==> src/rtl/pc_predict_unit_if.sv <==
// Fetch-side bundle of the PC predictor: IF handshake, redirect request,
// branch-resolution update and the predicted fetch PC.
// master = the PC predictor, slave = the fetch/branch logic around it.
interface pc_predict_unit_if #(
  parameter int ADDR_WIDTH = 32
);
  logic                  if_ready_in;
  logic                  redirect_in;
  logic [ADDR_WIDTH-1:0] redirect_addr_in;
  logic                  bu_valid_in;
  logic [ADDR_WIDTH-1:0] bu_pc_in;
  logic [ADDR_WIDTH-1:0] bu_target_in;
  logic                  bu_taken_in;
  logic [ADDR_WIDTH-1:0] pc_out;
  logic                  pc_valid_out;
  logic                  pred_taken_out;
  logic [ADDR_WIDTH-1:0] pred_target_out;

  modport master (
    input  if_ready_in, redirect_in, redirect_addr_in,
           bu_valid_in, bu_pc_in, bu_target_in, bu_taken_in,
    output pc_out, pc_valid_out, pred_taken_out, pred_target_out
  );

  modport slave (
    output if_ready_in, redirect_in, redirect_addr_in,
           bu_valid_in, bu_pc_in, bu_target_in, bu_taken_in,
    input  pc_out, pc_valid_out, pred_taken_out, pred_target_out
  );
endinterface

==> src/rtl/pc_predict_unit.sv <==
// Fetch PC generator with priority redirect, redirect stretching across
// rdy_in-low periods, and an optional direct-mapped BTB with 2-bit counters.
// Optional BTB: define PC_PREDICT_BTB_EN to build it; without it the unit
// always predicts pc_out+4 and ignores branch updates.
module pc_predict_unit #(
  parameter int                    ADDR_WIDTH  = 32,
  parameter int                    BTB_ENTRIES = 16,
  parameter logic [ADDR_WIDTH-1:0] RESET_PC    = '0
) (
  input logic                  clk_in,
  input logic                  rst_in,
  input logic                  rdy_in,
  pc_predict_unit_if.master    bus
);

  localparam int IDX   = $clog2(BTB_ENTRIES);
  localparam int TAG_W = ADDR_WIDTH - IDX - 2;

  logic [ADDR_WIDTH-1:0] pc_q, pc_d;
  logic                  pc_valid_q, pc_valid_d;
  logic                  pend_q, pend_d;
  logic [ADDR_WIDTH-1:0] pend_addr_q, pend_addr_d;

  logic [ADDR_WIDTH-1:0] pc_plus4;
  logic [ADDR_WIDTH-1:0] redirect_aligned;
  logic                  accept;
  logic                  pred_taken;
  logic [ADDR_WIDTH-1:0] pred_target;

  assign pc_plus4         = pc_q + ADDR_WIDTH'(4);
  assign redirect_aligned = {bus.redirect_addr_in[ADDR_WIDTH-1:2], 2'b00};
  assign accept           = pc_valid_q & bus.if_ready_in & rdy_in;

  // Next fetch PC: live redirect > pending redirect > accept > hold
  always_comb begin
    pc_d        = pc_q;
    pc_valid_d  = pc_valid_q;
    pend_d      = pend_q;
    pend_addr_d = pend_addr_q;
    if (rdy_in) begin
      pc_valid_d = 1'b1;
      pend_d     = 1'b0;
      if (bus.redirect_in) begin
        pc_d = redirect_aligned;
      end else if (pend_q) begin
        pc_d = pend_addr_q;
      end else if (accept) begin
        pc_d = pred_target;
      end
    end else if (bus.redirect_in) begin
      // Stall: remember the most recent redirect until rdy_in returns
      pend_d      = 1'b1;
      pend_addr_d = redirect_aligned;
    end
  end

  // PC, valid and pending-redirect registers
  always_ff @(posedge clk_in or posedge rst_in) begin
    if (rst_in) begin
      pc_q        <= RESET_PC;
      pc_valid_q  <= 1'b0;
      pend_q      <= 1'b0;
      pend_addr_q <= '0;
    end else begin
      pc_q        <= pc_d;
      pc_valid_q  <= pc_valid_d;
      pend_q      <= pend_d;
      pend_addr_q <= pend_addr_d;
    end
  end

`ifdef PC_PREDICT_BTB_EN
  logic [BTB_ENTRIES-1:0]            btb_valid;
  logic [BTB_ENTRIES-1:0][TAG_W-1:0] btb_tag;
  logic [BTB_ENTRIES-1:0][ADDR_WIDTH-1:0] btb_tgt;
  logic [BTB_ENTRIES-1:0][1:0]       btb_cnt;

  logic [IDX-1:0]   lk_idx, bu_idx;
  logic [TAG_W-1:0] lk_tag, bu_tag;
  logic             lk_hit, bu_hit, bu_en;
  logic             unused_bits;

  assign lk_idx = pc_q[IDX+1:2];
  assign lk_tag = pc_q[ADDR_WIDTH-1:IDX+2];
  assign lk_hit = btb_valid[lk_idx] && (btb_tag[lk_idx] == lk_tag);

  // Lookup sees the registered entry, so a same-cycle update shows up next cycle
  assign pred_taken  = lk_hit & btb_cnt[lk_idx][1];
  assign pred_target = pred_taken ? btb_tgt[lk_idx] : pc_plus4;

  assign bu_idx = bus.bu_pc_in[IDX+1:2];
  assign bu_tag = bus.bu_pc_in[ADDR_WIDTH-1:IDX+2];
  assign bu_hit = btb_valid[bu_idx] && (btb_tag[bu_idx] == bu_tag);
  assign bu_en  = bus.bu_valid_in & rdy_in;

  assign unused_bits = ^{bus.redirect_addr_in[1:0], bus.bu_pc_in[1:0]};

  for (genvar gi = 0; gi < BTB_ENTRIES; gi++) begin : g_btb
    logic                  v_q, v_d;
    logic [TAG_W-1:0]      tag_q, tag_d;
    logic [ADDR_WIDTH-1:0] tgt_q, tgt_d;
    logic [1:0]            cnt_q, cnt_d;
    logic                  sel;

    assign sel = bu_en && (bu_idx == IDX'(gi));

    // Counter training on a hit, allocation on a taken miss
    always_comb begin
      v_d   = v_q;
      tag_d = tag_q;
      tgt_d = tgt_q;
      cnt_d = cnt_q;
      if (sel) begin
        if (bu_hit) begin
          if (bus.bu_taken_in) begin
            cnt_d = (cnt_q == 2'd3) ? 2'd3 : cnt_q + 2'd1;
            tgt_d = bus.bu_target_in;
          end else begin
            cnt_d = (cnt_q == 2'd0) ? 2'd0 : cnt_q - 2'd1;
          end
        end else if (bus.bu_taken_in) begin
          v_d   = 1'b1;
          tag_d = bu_tag;
          tgt_d = bus.bu_target_in;
          cnt_d = 2'd2;
        end
      end
    end

    // Entry storage; reset leaves every entry invalid and strongly not-taken
    always_ff @(posedge clk_in or posedge rst_in) begin
      if (rst_in) begin
        v_q   <= 1'b0;
        tag_q <= '0;
        tgt_q <= '0;
        cnt_q <= 2'd0;
      end else begin
        v_q   <= v_d;
        tag_q <= tag_d;
        tgt_q <= tgt_d;
        cnt_q <= cnt_d;
      end
    end

    assign btb_valid[gi] = v_q;
    assign btb_tag[gi]   = tag_q;
    assign btb_tgt[gi]   = tgt_q;
    assign btb_cnt[gi]   = cnt_q;
  end
`else
  logic unused_bits;

  assign pred_taken  = 1'b0;
  assign pred_target = pc_plus4;
  assign unused_bits = ^{bus.redirect_addr_in[1:0], bus.bu_valid_in, bus.bu_pc_in,
                         bus.bu_target_in, bus.bu_taken_in};
`endif

  assign bus.pc_out          = pc_q;
  assign bus.pc_valid_out    = pc_valid_q;
  assign bus.pred_taken_out  = pred_taken;
  assign bus.pred_target_out = pred_target;

endmodule

==> src/flat_wrapper.sv <==
// flat-port wrapper written by rule: the top's interface ports become plain ports
module pc_predict_unit_flat 
#(
  parameter int                    ADDR_WIDTH  = 32,
  parameter int                    BTB_ENTRIES = 16,
  parameter logic [ADDR_WIDTH-1:0] RESET_PC    = '0
)
  (clk_in, rst_in, rdy_in, bus_if_ready_in, bus_redirect_in, bus_redirect_addr_in, bus_bu_valid_in, bus_bu_pc_in, bus_bu_target_in, bus_bu_taken_in, bus_pc_out, bus_pc_valid_out, bus_pred_taken_out, bus_pred_target_out);
  pc_predict_unit_if #(.ADDR_WIDTH(ADDR_WIDTH)) bus_i ();
  input logic clk_in;
  input logic rst_in;
  input logic rdy_in;
  input wire logic [$bits(bus_i.if_ready_in)-1:0] bus_if_ready_in;
  input wire logic [$bits(bus_i.redirect_in)-1:0] bus_redirect_in;
  input wire logic [$bits(bus_i.redirect_addr_in)-1:0] bus_redirect_addr_in;
  input wire logic [$bits(bus_i.bu_valid_in)-1:0] bus_bu_valid_in;
  input wire logic [$bits(bus_i.bu_pc_in)-1:0] bus_bu_pc_in;
  input wire logic [$bits(bus_i.bu_target_in)-1:0] bus_bu_target_in;
  input wire logic [$bits(bus_i.bu_taken_in)-1:0] bus_bu_taken_in;
  output wire logic [$bits(bus_i.pc_out)-1:0] bus_pc_out;
  output wire logic [$bits(bus_i.pc_valid_out)-1:0] bus_pc_valid_out;
  output wire logic [$bits(bus_i.pred_taken_out)-1:0] bus_pred_taken_out;
  output wire logic [$bits(bus_i.pred_target_out)-1:0] bus_pred_target_out;
  assign bus_i.if_ready_in = bus_if_ready_in;
  assign bus_i.redirect_in = bus_redirect_in;
  assign bus_i.redirect_addr_in = bus_redirect_addr_in;
  assign bus_i.bu_valid_in = bus_bu_valid_in;
  assign bus_i.bu_pc_in = bus_bu_pc_in;
  assign bus_i.bu_target_in = bus_bu_target_in;
  assign bus_i.bu_taken_in = bus_bu_taken_in;
  assign bus_pc_out = bus_i.pc_out;
  assign bus_pc_valid_out = bus_i.pc_valid_out;
  assign bus_pred_taken_out = bus_i.pred_taken_out;
  assign bus_pred_target_out = bus_i.pred_target_out;
  pc_predict_unit #(.ADDR_WIDTH(ADDR_WIDTH), .BTB_ENTRIES(BTB_ENTRIES), .RESET_PC(RESET_PC)) u_core (.clk_in(clk_in), .rst_in(rst_in), .rdy_in(rdy_in), .bus(bus_i));
endmodule
==> config.mk <==
export PLATFORM = ihp-sg13g2
export DESIGN_NAME = pc_predict_unit_flat
export DESIGN_NICKNAME = d
export VERILOG_FILES = /design/src/rtl/pc_predict_unit_if.sv /design/src/rtl/pc_predict_unit.sv /design/src/flat_wrapper.sv
export SDC_FILE = /design/constraint.sdc
export NUM_CORES = 1
export LEC_CHECK = 0
export BUFFER_PORTS_ARGS = -buffer_cell sg13g2_buf_1
export CAP_MARGIN = 20
export CORE_MARGIN = 22
export CORE_UTILIZATION = 50
export CTS_CLUSTER_DIAMETER = 100
export CTS_CLUSTER_SIZE = 5
export DETAILED_ROUTE_END_ITERATION = 16
export GPL_TIMING_DRIVEN = 0
export HOLD_SLACK_MARGIN = 0.12
export PLACE_DENSITY = 0.82
export REMOVE_ABC_BUFFERS = 1
export SYNTH_ARGS = -nofsm -noshare
export SYNTH_HDL_FRONTEND = slang
export SYNTH_SLANG_ARGS = --single-unit
==> constraint.sdc <==
create_clock -name clk_in -period 4.5 [get_ports clk_in]
set_clock_uncertainty 0.1 [all_clocks]
set_input_delay 0.675 -clock clk_in [delete_from_list [all_inputs] [get_ports clk_in]]
set_output_delay 0.675 -clock clk_in [all_outputs]
set_load 0.01 [all_outputs]
# After elaboration in Yosys (flattened, before gate mapping)
# Cells that the tools add are included.
[classes]
n_reduce_logical = 4
bitwise_logic = 3
n_addsub = 1
n_mux = 5
[op_table]
columns = ["op", "count"]
rows = [
  ["$mux 32", 3],
  ["$add 32x3->32 const B", 1],
  ["$reduce_and 2->1", 2],
  ["$reduce_bool 3->1", 1],
  ["$and 1x1->1", 2],
  ["$mux 1", 2],
  ["$reduce_bool 2->1", 1],
  ["$not 1->1", 1],
]
[totals]
elab_cells = 17
inputBits = 103
ff_bits = 64
output_inout_bits = 66

# Depth between registers and ports, before layout
# Gate-level depths: netlist of the first run.
[depth]
word_depth = 5
depth_mapped = 9
depth_no_buf = 5

# Worst setup path before layout of the first run
# No wires, ideal clock.
[synth_timing]
path_kind = "register to output"
from = "reg u_core.pc_q[2], in the netlist u_core.bus.pc_out[2]"
to = "out bus_pred_target_out[31]"
arrival_time_ps = 1113
n_path_buf = 1
t_required_ps = 3725
slack_ps = 2612
path_stages_with_launch = 7
path_cell_list = "dfrbpq_1 -> and4_2 -> and4_1 -> buf_8 -> nand3_1 -> nor2_1 -> xor2_1"
[synth_between]
elab_chain_len = 1
[synth_lines]
columns = ["element", "line", "text"]
rows = [
  ["start: declaration", "pc_predict_unit.sv:19", "logic [ADDR_WIDTH-1:0] pc_q, pc_d;"],
  ["start signal: assignment", "pc_predict_unit.sv:65", "pc_q <= pc_d;"],
  ["$add 32x3->32", "pc_predict_unit.sv:30", "assign pc_plus4 = pc_q + ADDR_WIDTH'(4);"],
  ["end: declaration", "flat_wrapper.sv:23", "output wire logic [$bits(bus_i.pred_target_out)-1:0] bus_pred_target_out;"],
]
# No other way between the ends.

# Final worst setup path of the first run
# Same ends and word-level chain as after synthesis.

==> results of run 1 <==
logic make-up (layout without fill, tap and decap cells):
family / count (synthesis) / count (layout) / share of synthesized area (%)
buf+inv: 35 / 163 / 4.70
simple gates: 167 / 167 / 23.7
mux: 32 / 32 / 9.00
xor+xnor: 29 / 29 / 6.53
compound gates: 52 / 52 / 8.86
flops: 62 / 62 / 47.1
other cells: 1 / 5 / 0.113
worst reg2reg max path: cells and delay by family, from the launching register on:
kind,cells,stage delay [ns]
buffers and inverters,4,0.78
AOI/OAI and AO/OA,3,0.39
and+or+nand+nor,2,0.36
DFF,1,0.17
layer usage:
metal	wire (um)	track usage [%]	up-vias
Metal5	0	0	-
Metal4	666	0.113	0
Metal3	6940	13.6	108
Metal2	8260	23.0	1547
Metal1	-	-	1652
where the power goes:
group          internal [mW]  switching (mW)
combinational          0.110           0.141
sequential             0.840          0.0544
clock                  0.269           0.156
total                   1.22           0.351
layout by cell type, fill, tap and decap left out, types with 6 or more instances in the layout:
master and instances:
buf_1 136, nor3_1 6, nand2_1 57, xor2_1 11, nand4_1 11, xnor2_1 18
inv_1 10, nand3_1 48, a21oi_1 10, dfrbpq_1 62, buf_8 16, mux2_1 32
a221oi_1 7, a21o_1 15, o21ai_1 16, and4_1 8
stage by stage:
| step | total power [mW] | area, um^2 | hold WS (ns) |
|---|---|---|---|
| 2_1_floorplan | 1.03 | 6220 | 0.179 |
| 3_3_place_gp | 1.14 | 6910 | 0.190 |
| 3_5_place_dp | 1.15 | 7210 | 0.200 |
| 4_1_cts | 1.58 | 7610 | 0.208 |
| 5_1_grt | 1.63 | 7610 | 0.222 |
| 6_report | 1.57 | 7610 | 0.205 |
worst min-delay path by stage:
stage / startpoint / end / slack, ns / depth (start not counted)
finish: u_core.pend_addr_q[5] / u_core.pend_addr_q[5] / 0.21 / 2
global route: u_core.pend_addr_q[5] / u_core.pend_addr_q[5] / 0.22 / 2
CTS: u_core.pend_addr_q[5] / u_core.pend_addr_q[5] / 0.21 / 2
detailed placement: u_core.pend_addr_q[5] / u_core.pend_addr_q[5] / 0.20 / 2
global placement: u_core.pend_addr_q[5] / u_core.pend_addr_q[5] / 0.19 / 2
floorplan: u_core.pend_addr_q[5] / u_core.pend_addr_q[5] / 0.18 / 2
flip-flops by register name (all words and copies together), names as in the netlist:
name,count
u_core.bus.pc_out,30
u_core.pend_addr_q,30
u_core.bus.pc_valid_out,1
u_core.pend_q,1
layout make-up:
cell class / instances / area (um^2) / share of cell area, %
clock buffers: 17 / 392 / 5.15
clock inverters: 2 / 10.9 / 0.143
repair buffers: 136 / 987 / 13.0
flip-flops and latches: 62 / 3040 / 39.9
multi-input cells: 280 / 3100 / 40.8
tie cells: 5 / 36.3 / 0.477
inverters: 8 / 43.5 / 0.572
==> out/results.txt, run 1 <==
final hold violations - 0
Final period util - 56.7%
VDD IR max - 0.00269 V
Tmin final - 2.55 ns
library cells used by synthesis - 32
post-synthesis cell count - 378
failing checks - fanout limit
vias in the first global route - 3377
crit end category - output pin
DP Cell Count - 491
drt wl/cell - 31.1 um
crit path capture - bus_pred_target_out[31]
P_leak - 345 nW
DIE WIDTH - 158 um
Seq/Total Area, Yosys - 47.1%
Clock Sinks - 62
total CTS buffers - 17
fin nets - 613
num ports - 169
Reg2Reg Setup Slack - 2.57 ns
Pwr per Cell Area - 206 nW/um^2
Area growth syn-to-layout - 18.0%
Worst path slowest cell - and4_2
top-area cell type share of the netlist area - 47.1%
Synth Warn # - 1
count leader, synth - dfrbpq_1
non-filler cells, final - 510
pins over their fanout limit - 1
Max Cap Viol - 0
Crit Path Category - reg -> out
CTS H-tree depth - 4
CTS root buffer - buf_4
antenna violations before repair - 0
fillcell total - 639
crit path max fanout - 8
Vias/cell - 6.48
area leader, netlist - dfrbpq_1
worst-case reg-to-reg path depth - 9
diode count - 0
Arrival @ worst endpoint - 1.78 ns
GRT Total Usage - 8.87%
Worst setup SP type - flip-flop
global-route wire length before repair - 23800 um
maximum clock rate - 392 MHz
Post-synth top cells - dfrbpq_1 (62), nand2_1 (57), nand3_1 (48)
CP cell instances - buf_1 -> and4_2 -> and4_1 -> nand3_1 -> nor2_1 -> xor2_1 -> buf_1
Rows - 29
critical path depth - 7
initial core utilization - 51.9%
setup repair bufs after CTS - 0
worst slew pin tran - 0.367 ns
Area contributors post-synth - dfrbpq_1 (47%), mux2_1 (9.0%), nand3_1 (6.8%), nand2_1 (6.4%), xnor2_1 (4.1%)
Final setup violation count - 0
post-CTS sizing - 0
maximum root-to-sink buffer count - 2
Tapcells - 0
Clock Pin Slew Worst Setup and Hold Paths - 0.03 ns
worst skew pair latency - 0.33 ns
status - complete, but fails checks
largest net degree at the start of global routing - 17
relative slew slack - 85.4%
crit-path most repeated cell - buf_1
Final Wtd Congestion - 0.517
Critical Path RT - 3.72 ns
reg2reg end - u_core.bus.pc_out[29]
CP peak stage delay - 0.27 ns
die height - 158 um
WP buf/inv - 2
Yosys reg bits - 62
# port buffers - 95
GRT overflow - 0
detailed placement HPWL - 12600 um
CTS tree - done
setup TNS - 0 ns
Layout Utilization - 61.3%
dpl ws - 1.92 ns
Routed Antenna Nets - 0
Post-route DRC - 0
Post-CTS Hold Fix Bufs - 0
worst min-delay path class - reg -> reg
worst r2r src - u_core.pend_q
Top FF cell, synth - dfrbpq_1
Synth Area per Inst - 17.1 um^2
critical path startpoint - u_core.bus.pc_out[2]
share of cells above drive strength 1 - 4.51%
routed vias - 3307
fin worst setup slack - 1.95 ns
first drt pass iteration count - 4
drt initial violations - 251
Final Max Tran Viols - 0
cell family with most CP delay - simple AND/OR/NAND/NOR gates
Placeable Area - 12400 um^2
total wire length - 15900 um
RSZ-0062 raised after global routing - no
mapped cell area - 6450 um^2
die area - 24800 um^2
Power figures use the tool's default switching activity.
==> run 2: changes to the inputs <==
clock period = 2.6 ns   (was 4.5 ns; I/O delays follow)
==> run 2 against run 1 <==
Net effect: the flow still finishes with violations (fanout limit); routed wire length grew 0.13%; largest cell class unchanged; clock-buffer cell count is the same; via count grew 0.42%; die area is the same; critical path type unchanged; sequential power grew 73%; combinational power grew 74%.
==> out/results.txt, run 2 (synthesis results as in run 1) <==
status - complete, but fails checks
failing checks - fanout limit
drt wl/cell - 31.1 um
drt initial violations - 214
DP Cell Count - 491
largest net degree at the start of global routing - 17
fin nets - 614
worst slew pin tran - 0.366 ns
P_sw - 608 uW
detailed placement HPWL - 12600 um
Worst path slowest cell - and4_2
Worst setup SP type - flip-flop
Tapcells - 0
Final setup violation count - 0
initial core utilization - 51.9%
total wire length - 15900 um
Arrival @ worst endpoint - 1.77 ns
WP buf/inv - 2
Clock Pin Slew Worst Setup and Hold Paths - 0.03 ns
crit end category - output pin
Switching Share - 22.4%
maximum clock rate - 442 MHz
total CTS buffers - 17
CTS root buffer - buf_4
Power Internal - 2.11 mW
die height - 158 um
num ports - 169
setup TNS - 0 ns
clock share of power - 27.0%
diode count - 0
P_leak - 344 nW
cell family with most CP delay - simple AND/OR/NAND/NOR gates
worst skew pair latency - 0.33 ns
crit path max fanout - 8
post-route cell area - 7630 um^2
Area after DPL - 7210 um^2
GRT Total Usage - 8.87%
vias in the first global route - 3377
Reg power frac - 57.0%
Crit Path Category - reg -> out
VDD IR max - 0.00467 V
hold wc startpoint - bus_redirect_addr_in[8]
RSZ-0062 raised after global routing - no
CTS H-tree depth - 4
global-route wire length before repair - 23800 um
Final Wtd Congestion - 0.517
pins over their fanout limit - 1
Area growth syn-to-layout - 18.2%
Final Max Tran Viols - 0
post-CTS sizing - 0
setup repair bufs after CTS - 0
GRT overflow - 0
worst r2r src - u_core.pend_q
relative slew slack - 85.4%
Critical Path RT - 2.11 ns
Tmin final - 2.26 ns
CP peak stage delay - 0.26 ns
Post-route DRC - 0
Max Cap Viol - 0
Routed Antenna Nets - 0
Clock Sinks - 62
worst min-delay path class - in -> reg
non-filler cells, final - 511
share of cells above drive strength 1 - 4.50%
Vias/cell - 6.50
CP cell instances - buf_1 -> and4_2 -> and4_1 -> nand3_1 -> nor2_1 -> xor2_1 -> buf_1
Final period util - 87.0%
DIE WIDTH - 158 um
die area - 24800 um^2
crit-path most repeated cell - buf_1
fillcell total - 637
most frequent cells in the layout - buf_1 (136), dfrbpq_1 (62), nand2_1 (57), nand3_1 (48), mux2_1 (32)
Rows - 29
routed vias - 3321
Placeable Area - 12400 um^2
antenna violations before repair - 0
maximum root-to-sink buffer count - 2
final hold violations - 0
CTS tree - done
critical path startpoint - u_core.bus.pc_out[2]
first drt pass iteration count - 4
Pwr per Cell Area - 356 nW/um^2
commonest non-fill, non-tap cell in the layout - buf_1
Gate power share - 16.0%
# port buffers - 95
## run 2: path summary, 6_finish.rpt
check	to	slack [ns]	cells after the start
min in group asynchronous	u_core.pend_addr_q[27]	0.32	3
setup reg to reg	u_core.bus.pc_out[29]	0.65	9
hold / removal	u_core.pend_addr_q[8]	0.16	2
hold reg to reg	u_core.pend_addr_q[5]	0.21	2
setup / recovery	bus_pred_target_out[31]	0.34	7
max in group asynchronous	u_core.bus.pc_out[7]	1.49	5
## run 2: routing by layer
layer | track usage (%) | up-vias | wire length (um)
Metal1 | - | 1653 | -
Metal2 | 23.0 | 1566 | 8330
Metal3 | 13.6 | 100 | 6970
Metal5 | 0 | - | 6
Metal4 | 0.113 | 2 | 584
## run 2: layout make-up
type / count / area [um^2] / share of cell area (%)
flip-flops and latches: 62 / 3040 / 39.8
multi-input cells: 280 / 3100 / 40.7
inverters: 8 / 43.5 / 0.571
clock buffers: 17 / 392 / 5.14
clock inverters: 2 / 10.9 / 0.143
repair buffers: 137 / 1000 / 13.2
tie cells: 5 / 36.3 / 0.476
## run 2: what timing repair did
item	in CTS	in global routing
endpoints found under the hold margin	0	1
setup endpoints to repair	0	0
hold buffers	0	1
## run 2: stage by stage
stage          hold WS, ns  setup slack, ns  util, %  total power [mW]
6_report             0.161            0.338     61.4              2.72
5_1_grt              0.139            0.196     61.4              2.83
3_3_place_gp         0.190           -0.866     55.6              1.97
3_5_place_dp         0.200            0.302     58.0              1.99
4_1_cts              0.122            0.337     61.3              2.73
2_1_floorplan        0.179            0.629        -              1.79
## run 2: power by group through the flow
stage / Sequential (mW) / Combinational, mW / Clock [mW]
floorplan: 1.56 / 0.231 / 0
global placement: 1.56 / 0.408 / 0
detailed placement: 1.56 / 0.437 / 0
CTS: 1.55 / 0.440 / 0.744
global route: 1.56 / 0.480 / 0.784
finish: 1.55 / 0.434 / 0.735
==> run 3: changes to the inputs <==
CORE_UTILIZATION = 45   (was 50)
PLACE_DENSITY = 0.77   (was 0.82)
clock period = 1.92 ns   (was 2.6 ns; I/O delays follow)
==> run 3 against run 2 <==
Net effect: the run still ends with fanout limit unresolved; routed wire length rose by 10%; largest power group unchanged; worst hold slack better by 0.014 ns; clock-buffer cell count unchanged; register-to-register slack got worse by 0.51 ns; cell area up 12%; first-iteration DRC count down 5.1%; combinational power rose by 59%; utilization down 0.29 points; critical path depth increased by 2; worst setup slack got worse by 0.30 ns; cell count grew 14%.
==> out/results.txt, run 3 (synthesis results as in run 1) <==
Rows - 31
maximum clock rate - 531 MHz
non-filler cells, final - 581
vias in the first global route - 3632
global-route wire length before repair - 26000 um
CTS tree - done
Arrival @ worst endpoint - 1.49 ns
final hold violations - 0
Routed Antenna Nets - 0
Max Cap Viol - 0
Metal4 routed WL - 1070 um
Final setup violation count - 0
relative slew slack - 84.4%
fin nets - 684
RSZ-0062 raised after global routing - yes
DIE WIDTH - 164 um
P_leak - 400 nW
die height - 164 um
# port buffers - 95
crit path max fanout - 7
DP Cell Count - 492
largest net degree at the start of global routing - 17
initial core utilization - 46.1%
Clock Pin Slew Worst Setup and Hold Paths - 0.03 ns
Layout Utilization - 61.1%
Metal3 WL post-DR - 8050 um
worst skew pair latency - 0.33 ns
pins over their fanout limit - 1
Post-route DRC - 0
detailed placement HPWL - 12900 um
Worst path slowest cell - dfrbpq_2
diode count - 0
Worst setup SP type - flip-flop
first drt pass iteration count - 4
Critical Path RT - 1.53 ns
antenna violations before repair - 0
Metal2 wire length - 8360 um
CTS root buffer - buf_4
total CTS buffers - 17
share of cells above drive strength 1 - 11.5%
VDD IR max - 0.00734 V
most frequent cells in the layout - buf_1 (155), nand2_1 (55), nand3_1 (48), dfrbpq_1 (46), mux2_1 (32)
num ports - 169
CP cell instances - and4_1 -> buf_8 -> buf_1 -> nand3_1 -> buf_4 -> nor2_2 -> nand2_2 -> xnor2_1 -> buf_2
Area growth syn-to-layout - 32.7%
fillcell total - 736
CP peak stage delay - 0.23 ns
drt wl/cell - 30.2 um
Final Max Tran Viols - 0
Pwr per Cell Area - 444 nW/um^2
status - complete, but fails checks
Vias/cell - 6.23
Placeable Area - 14000 um^2
Tmin final - 1.88 ns
total wire length - 17500 um
routed vias - 3619
GRT Total Usage - 8.86%
Final Wtd Congestion - 0.532
commonest non-fill, non-tap cell in the layout - buf_1
setup TNS - 0 ns
Tapcells - 0
Crit Path Category - reg -> out
Clock Sinks - 62
failing checks - fanout limit
Final period util - 98.0%
worst min-delay path class - in -> reg
drt initial violations - 203
CTS H-tree depth - 4
maximum root-to-sink buffer count - 2
worst slew pin tran - 0.391 ns
crit end category - output pin
GRT overflow - 0
die area - 26800 um^2
## run 3: through the flow
stage | instance area (um^2) | power [mW] | hold WS (ns) | worst slack (ns)
floorplan | 6220 | 2.42 | 0.179 | -0.00235
global placement | 6910 | 2.67 | 0.192 | -1.60
detailed placement | 7210 | 2.70 | 0.196 | -0.306
CTS | 8260 | 3.77 | 0.177 | -0.0112
global route | 8560 | 3.96 | 0.184 | -0.0827
finish | 8560 | 3.80 | 0.175 | 0.0383
## run 3: power by group
part | internal, mW | switching, mW
clock network | 0.629 | 0.375
registers | 1.98 | 0.125
logic | 0.333 | 0.357
## run 3: critical path, delay by kind of cell, from the launching register on
kind          cells  cell delay (ns)
buf+inv           4             0.35
xor+xnor          1             0.10
simple gates      4             0.50
flops             1             0.23
## run 3: repair_timing
action | 4_1_cts | 5_1_grt
pin swaps | 8 | 13
hold buffers | 30 | 0
endpoints found under the hold margin | 37 | 0
resized for setup | 15 | 30
setup buffers | 13 | 27
setup endpoints to repair | 23 | 25
## run 3: layer usage
layer / vias to the layer above / GRT usage [%] / share of wire (%)
Metal3: 137 / 14.3 / 46
Metal4: 3 / 0.363 / 6.1
Metal2: 1683 / 21.7 / 48
Metal5: - / 0 / 0.22
Metal1: 1796 / - / -
## run 3: worst paths after layout
kind | endpoint | from | depth (start not counted) | slack [ns]
worst max-delay path | bus_pred_target_out[18] | u_core.bus.pc_out[9] | 9 | 0.04
worst min-delay path | u_core.pend_q | rdy_in | 3 | 0.17
worst max register to register | u_core.bus.pc_out[8] | u_core.pend_q | 9 | 0.14
worst min register to register | u_core.pend_addr_q[5] | u_core.pend_addr_q[5] | 2 | 0.21
max in group asynchronous | u_core.pend_addr_q[11] | rst_in | 5 | 0.82
min in group asynchronous | u_core.pend_addr_q[22] | rst_in | 3 | 0.26
## run 3: final cells by class
type                            instances  area (um^2)  area share, %
Multi-Input combinational cell        280         3120           36.5
Inverter                                8         43.5          0.509
Tie cell                                5         36.3          0.424
Clock buffer                           17          392           4.58
Sequential cell                        62         3070           35.8
Timing Repair Buffer                  207         1890           22.1
Clock inverter                          2         10.9          0.127
